===== src/rtl/rf_pkg.sv =====
// Shared definitions for the register file / scoreboard block.
package rf_pkg;

  localparam int DEFAULT_DATA_W   = 32;
  localparam int DEFAULT_NUM_REGS = 32;

  // Architectural id of the hard-wired zero register.
  localparam int ZERO_ID = 0;

  // Address width for a register file of n entries (at least 1 bit).
  function automatic int addr_w(input int n);
    return (n > 2) ? $clog2(n) : 1;
  endfunction

endpackage


===== src/rtl/rf_pending_ctr.sv =====
// Pending-write counter for one register.
// - inc and dec in the same cycle cancel, so the count does not change.
// - The count saturates at both ends.
// - underflow flags a dec that arrives while the count is already zero.
module rf_pending_ctr #(
  parameter int PEND_W = 2
) (
  input  logic              sys_clk,
  input  logic              rst_n,
  input  logic              inc,
  input  logic              dec,
  output logic [PEND_W-1:0] cnt,
  output logic              underflow
);

  localparam logic [PEND_W-1:0] CNT_MAX = '1;

  // Underflow is judged on the current count, whatever inc does.
  assign underflow = dec && (cnt == '0);

  // Count update: net +1 or -1 only when exactly one event is present.
  // NOTE: state registers take non-blocking (<=) assignments. Blocking
  // assignments here would let readers in the same timestep see the new
  // value instead of the old one, which is a simulation race.
  always_ff @(posedge sys_clk) begin
    if (!rst_n) begin
      cnt <= '0;
    end else if (inc && !dec) begin
      if (cnt != CNT_MAX) cnt <= cnt + PEND_W'(1);
    end else if (dec && !inc) begin
      if (cnt != '0) cnt <= cnt - PEND_W'(1);
    end
  end

endmodule


===== src/rtl/regfile_scoreboard.sv =====
// GPR array with a pending-write scoreboard.
// - NUM_RD combinational read ports, each with same-cycle writeback bypass.
// - Issue-time RAW and WAW hazard detection for the stall controller.
module regfile_scoreboard
  import rf_pkg::*;
#(
  parameter int DATA_W   = DEFAULT_DATA_W,
  parameter int NUM_REGS = DEFAULT_NUM_REGS,
  parameter int NUM_RD   = 2,
  parameter int PEND_W   = 2,
  parameter int ZERO_REG = 1,
  localparam int AW      = addr_w(NUM_REGS)
) (
  input  logic                     sys_clk,
  input  logic                     rst_n,
  input  logic                     stall_i,
  input  logic [NUM_RD*AW-1:0]     rd_addr_i,
  input  logic [NUM_RD-1:0]        rd_used_i,
  output logic [NUM_RD*DATA_W-1:0] rd_data_o,
  input  logic                     issue_valid_i,
  input  logic                     issue_wr_i,
  input  logic [AW-1:0]            issue_dst_i,
  output logic                     issue_ack_o,
  output logic                     hazard_o,
  input  logic                     wb_valid_i,
  input  logic [AW-1:0]            wb_id_i,
  input  logic [DATA_W-1:0]        wb_data_i,
  output logic [NUM_REGS-1:0]      busy_o,
  output logic                     err_o
);

  localparam logic [PEND_W-1:0] CNT_MAX = '1;

  logic [DATA_W-1:0] regs [NUM_REGS];
  logic [PEND_W-1:0] cnt  [NUM_REGS];
  logic [AW-1:0]     rd_addr [NUM_RD];

  logic [NUM_REGS-1:0] inc_vec;
  logic [NUM_REGS-1:0] dec_vec;
  logic [NUM_REGS-1:0] uflow_vec;

  logic wb_fire;
  logic src_haz;
  logic dst_haz;

  // True when the address names the hard-wired zero register.
  function automatic logic is_zero(input logic [AW-1:0] a);
    return (ZERO_REG != 0) && (a == AW'(ZERO_ID));
  endfunction

  // Writeback qualification: not stalled and not aimed at the zero register.
  always_comb begin
    wb_fire = wb_valid_i && !stall_i && !is_zero(wb_id_i);
  end

  // Unpack the read addresses, then build bypassed read data and the source hazard.
  // NOTE: each always_comb output gets a default before any branch. Without
  // it, a path that skips the assignment makes synthesis infer a latch.
  always_comb begin
    rd_data_o = '0;
    src_haz   = 1'b0;
    for (int k = 0; k < NUM_RD; k++) begin
      rd_addr[k] = rd_addr_i[k*AW +: AW];
    end
    for (int k = 0; k < NUM_RD; k++) begin
      if (is_zero(rd_addr[k])) begin
        rd_data_o[k*DATA_W +: DATA_W] = '0;
      end else if (wb_fire && (wb_id_i == rd_addr[k])) begin
        rd_data_o[k*DATA_W +: DATA_W] = wb_data_i;
      end else begin
        rd_data_o[k*DATA_W +: DATA_W] = regs[rd_addr[k]];
      end
      // Effective count: a writeback landing this cycle retires one pending write.
      if (rd_used_i[k] && !is_zero(rd_addr[k])) begin
        if (wb_fire && (wb_id_i == rd_addr[k])) begin
          if (cnt[rd_addr[k]] > PEND_W'(1)) src_haz = 1'b1;
        end else begin
          if (cnt[rd_addr[k]] != '0) src_haz = 1'b1;
        end
      end
    end
  end

  // Issue decision.
  // - The destination hazard is a full counter, unless this cycle's writeback frees a slot.
  // - The hazard ignores stall_i; the ack respects it.
  always_comb begin
    dst_haz = issue_wr_i && !is_zero(issue_dst_i) &&
              (cnt[issue_dst_i] == CNT_MAX) &&
              !(wb_fire && (wb_id_i == issue_dst_i));
    hazard_o    = issue_valid_i && (src_haz || dst_haz);
    issue_ack_o = issue_valid_i && !hazard_o && !stall_i;
  end

  // Per-register increment/decrement requests for the pending counters.
  always_comb begin
    inc_vec = '0;
    dec_vec = '0;
    for (int r = 0; r < NUM_REGS; r++) begin
      inc_vec[r] = issue_ack_o && issue_wr_i && !is_zero(issue_dst_i) &&
                   (issue_dst_i == AW'(r));
      dec_vec[r] = wb_fire && (wb_id_i == AW'(r));
    end
  end

  for (genvar r = 0; r < NUM_REGS; r++) begin : g_ctr
    rf_pending_ctr #(.PEND_W(PEND_W)) u_ctr (
      .sys_clk   (sys_clk),
      .rst_n     (rst_n),
      .inc       (inc_vec[r]),
      .dec       (dec_vec[r]),
      .cnt       (cnt[r]),
      .underflow (uflow_vec[r])
    );
  end

  // busy_o decodes the registered counters, so it is effectively registered.
  always_comb begin
    busy_o = '0;
    for (int r = 0; r < NUM_REGS; r++) begin
      busy_o[r] = (cnt[r] != '0);
    end
  end

  // Register array write port.
  // NOTE: this array is deliberately reset, because software relies on every
  // GPR reading zero after reset. That forces flops, not RAM. Storage with no
  // architectural reset value should not be reset.
  always_ff @(posedge sys_clk) begin
    if (!rst_n) begin
      for (int r = 0; r < NUM_REGS; r++) regs[r] <= '0;
    end else if (wb_fire) begin
      regs[wb_id_i] <= wb_data_i;
    end
  end

  // Sticky error: set by a writeback to a register with no pending write.
  always_ff @(posedge sys_clk) begin
    if (!rst_n) begin
      err_o <= 1'b0;
    end else if (|uflow_vec) begin
      err_o <= 1'b1;
    end
  end

endmodule

===== config.mk =====
export PLATFORM = asap7
export DESIGN_NAME = regfile_scoreboard
export DESIGN_NICKNAME = d
export VERILOG_FILES = /design/src/rtl/rf_pkg.sv /design/src/rtl/rf_pending_ctr.sv /design/src/rtl/regfile_scoreboard.sv
export SDC_FILE = /design/constraint.sdc
export NUM_CORES = 2
export LEC_CHECK = 0
export ABC_AREA = 1
export BUFFER_PORTS_ARGS = -buffer_cell BUFx2_ASAP7_75t_R
export CAP_MARGIN = 20
export CORE_ASPECT_RATIO = 1.4
export CORE_MARGIN = 1.5
export CORE_UTILIZATION = 53
export CORNER = TC
export DETAILED_ROUTE_END_ITERATION = 8
export GPL_TIMING_DRIVEN = 0
export PLACE_DENSITY = 0.72
export SYNTH_ARGS = -nofsm -noshare
export SYNTH_HDL_FRONTEND = slang
export SYNTH_SLANG_ARGS = --single-unit

===== constraint.sdc =====
# times in ps, capacitances in fF
create_clock -name sys_clk -period 570 [get_ports sys_clk]
set_input_delay 57 -clock sys_clk [delete_from_list [all_inputs] [get_ports sys_clk]]
set_output_delay 57 -clock sys_clk [all_outputs]
set_load 1 [all_outputs]

==> metrics.yaml <==
ant_nets: 0
critical_path_required_ps: 513
slew_violations: 0
peakVddDrop_v: 0.00348
grt.overflow.total: 0
port-buffer-count: 144
synth_comb_area_leader: "compound AO/OA/AOI/OAI gates"
min_path_cells: 3
nNetsFinal: 7655
m3_length_um: 20100
dp.cells: 7937
drt_iter0_drc: 3444
clkTransAtPathRegs_ps: 19
area_growth_pct: 6.68
finalHoldViolCount: 0
grt_setup_unrepaired: "false"
ys_seq_elements: 1055
cts_setup_buffers: 0
synth-compound-area-share_pct: 43.6
max_slew_margin_pct: 25.3
holdWs_ps: 7.04
period_minus_slack_ps: 603
synth_nets: 7402
dpl.hpwl_um: 36900
drive_gt1_share_pct: 27.2
routed_wl_um: 51100
status: "complete, but fails checks"
grt_use_total_pct: 29.4
final_util_pct: 57.0
ios: 159
insertion_delay_ps: 106
numCtsBuffers: 55
start_util_pct: 53.4
ys_types: 40
power_density_nw_per_um2: 5350
drc: 0
wire_per_inst_um: 6.32
gp_congestion: 0.860
drt-pass1-iter-count: 6
dieArea_um2: 1970
grt_max_degree: 26
grt_pass1_wl_um: 63200
syn_area_per_cell_um2: 0.123
final_cell_count_no_fill: 8092
tightest_slew_ps: 239
ys.flop_type: "DFFHQNx1"
via_per_inst: 11.3
coreArea_um2: 1700
cts_buffer_depth: 3
clock-sinks: 1055
cp-end-kind: "primary output"
async_reset_ff_share_pct: 0
insertedDiodeCount: 0
synth_warnings: 1
p_leak_nw: 827
synthXorXnorAreaFrac_pct: 0.266
max_freq_mhz: 1660
report.power.total_mw: 5.17
cts-root-buf: "BUFx16f"
dieHeight_um: 51.9
startpoint_type: "input port"
tns_ps: -573
grt_pass1_vias: 72000
finalClockSkew_ps: 12.6
violations: "setup timing"
min_path_type: "in2reg"
tritoncts: "built"
htree_levels: 2
rr_worst_depth: 17
setup_viol: 50
syn_area_um2: 906
syn_inst: 7342
cp_max_fo: 10
layout_setup_ws_ps: -33.2
period_share_pct: 106
worst-setup-path-type: "in2out"
num_vias: 91400
wl_m2_um: 10400
synth_fa_ha_area_share_pct: 0
maxCapViolations: 0
synthSimpleGateAreaFrac_pct: 10.1
cp.arrival_ps: 546
die_x_um: 37.9
nFillCells: 9051
seq_area_frac_synth_pct: 34.0
dr_wl_m4_um: 10600
rows: 180
[cell usage after synthesis (49+ instances only)]
cell         n  share of area, %
AND2x2      75              0.72
AOI21x1    165               2.1
AO32x1      68              0.88
INVx1     1178               5.7
OR3x1       49              0.47
AO21x1     616               5.9
AO221x1    312               5.0
AO22x1    1055                15
OAI21x1    189               2.4
DFFHQNx1  1055                34
OA21x2     744               8.4
OA211x2    128               1.6
AND3x1      72              0.70
NAND2x1    328               3.2
NOR2x1     276               2.7
NAND3x1     68               1.2
BUFx2      735               5.9
[state kept, by name, indices dropped and copies added (netlist names)]
name / cells
err_o: 1
g_ctr.u_ctr.cnt: 62
regs: 992
[stage by stage]
| stage | setup WS (ps) | area (um^2) |
|---|---|---|
| global route | 0.0120 | 967 |
| floorplan | 127 | 906 |
| global placement | -75.7 | 930 |
| detailed placement | -73.7 | 930 |
| CTS | -5.43 | 966 |
| finish | -33.2 | 967 |
[logic make-up after synthesis]
group,after synthesis
AO/OA/AOI/OAI,3376
buffers and inverters,1958
flip-flops,1055
AND/OR/NAND/NOR,937
XOR/XNOR,15
other,1
[final timing paths]
| check | start | to | slack, ps |
|---|---|---|---|
| max | rd_addr_i[5] | rd_data_o[42] | -33 |
| min reg2reg | err_o$_SDFFE_PN0P_ | err_o$_SDFFE_PN0P_ | 54 |
| min | wb_data_i[4] | regs[24][4]$_SDFFCE_PN0P_ | 7 |
| max reg2reg | g_ctr[13].u_ctr.cnt[0]$_SDFFE_PN0P_ | g_ctr[14].u_ctr.cnt[0]$_SDFFE_PN0P_ | 107 |
[final cells by class]
type / instances / area [um^2] / area share [%]
plain buffers: 763 / 57.6 / 5.96
clock buffers: 85 / 30.0 / 3.11
clock inverters: 18 / 1.82 / 0.189
inverters: 1190 / 52.3 / 5.41
multi-input cells: 4328 / 489 / 50.6
flip-flops and latches: 1055 / 308 / 31.8
well taps: 451 / 13.2 / 1.36
tie cells: 1 / 0.0437 / 0.00453
repair buffers: 201 / 14.7 / 1.52
[where the power goes]
part / leakage [nW] / internal [mW] / switching, mW / total, mW
clock: 50.1 / 1.19 / 0.874 / 2.06
sequential: 231 / 2.20 / 0.00433 / 2.21
combinational: 546 / 0.281 / 0.618 / 0.900
total: 827 / 3.67 / 1.50 / 5.17
[worst max-delay path, cell delays in order]
cell and delay, ps:
BUFx4f 26, BUFx2 46, BUFx2 61, BUFx2 65, BUFx3 58, AO32x1 50, AO221x1 56, OAI21x1 24
OAI22x1 29, BUFx2 31
[layout by cell type (no fill, tap or decap), types with 49 or more instances in the layout]
cell      instances
OA211x2         128
AND2x2           75
OAI21x1         189
INVx1          1176
AO32x1           68
AOI21x1         165
NAND2x1         327
AO221x1         312
OA21x2          744
NOR2x1          274
AO21x1          616
AO22x1         1055
BUFx2           879
NAND3x1          68
OR3x1            49
BUFx24           57
AND3x1           72
DFFHQNx1       1055
BUFx3            74
[routing by layer]
| metal | GRT usage, % | vias up | share of wire, % |
|---|---|---|---|
| M1 | - | 26300 | - |
| M2 | 46.1 | 46100 | 20 |
| M3 | 51.0 | 13700 | 39 |
| M4 | 20.1 | 4376 | 21 |
| M5 | 27.9 | 748 | 17 |
| M6 | 1.17 | 181 | 1.6 |
| M7 | 3.07 | - | 1.4 |
[what timing repair did]
item,4_1_cts,5_1_grt
endpoints found under the setup margin,55,31
hold endpoints to repair,49,0
gates resized for setup,39,31
hold buffers,57,0
Note: power is estimated with default switching activity, not from simulation.
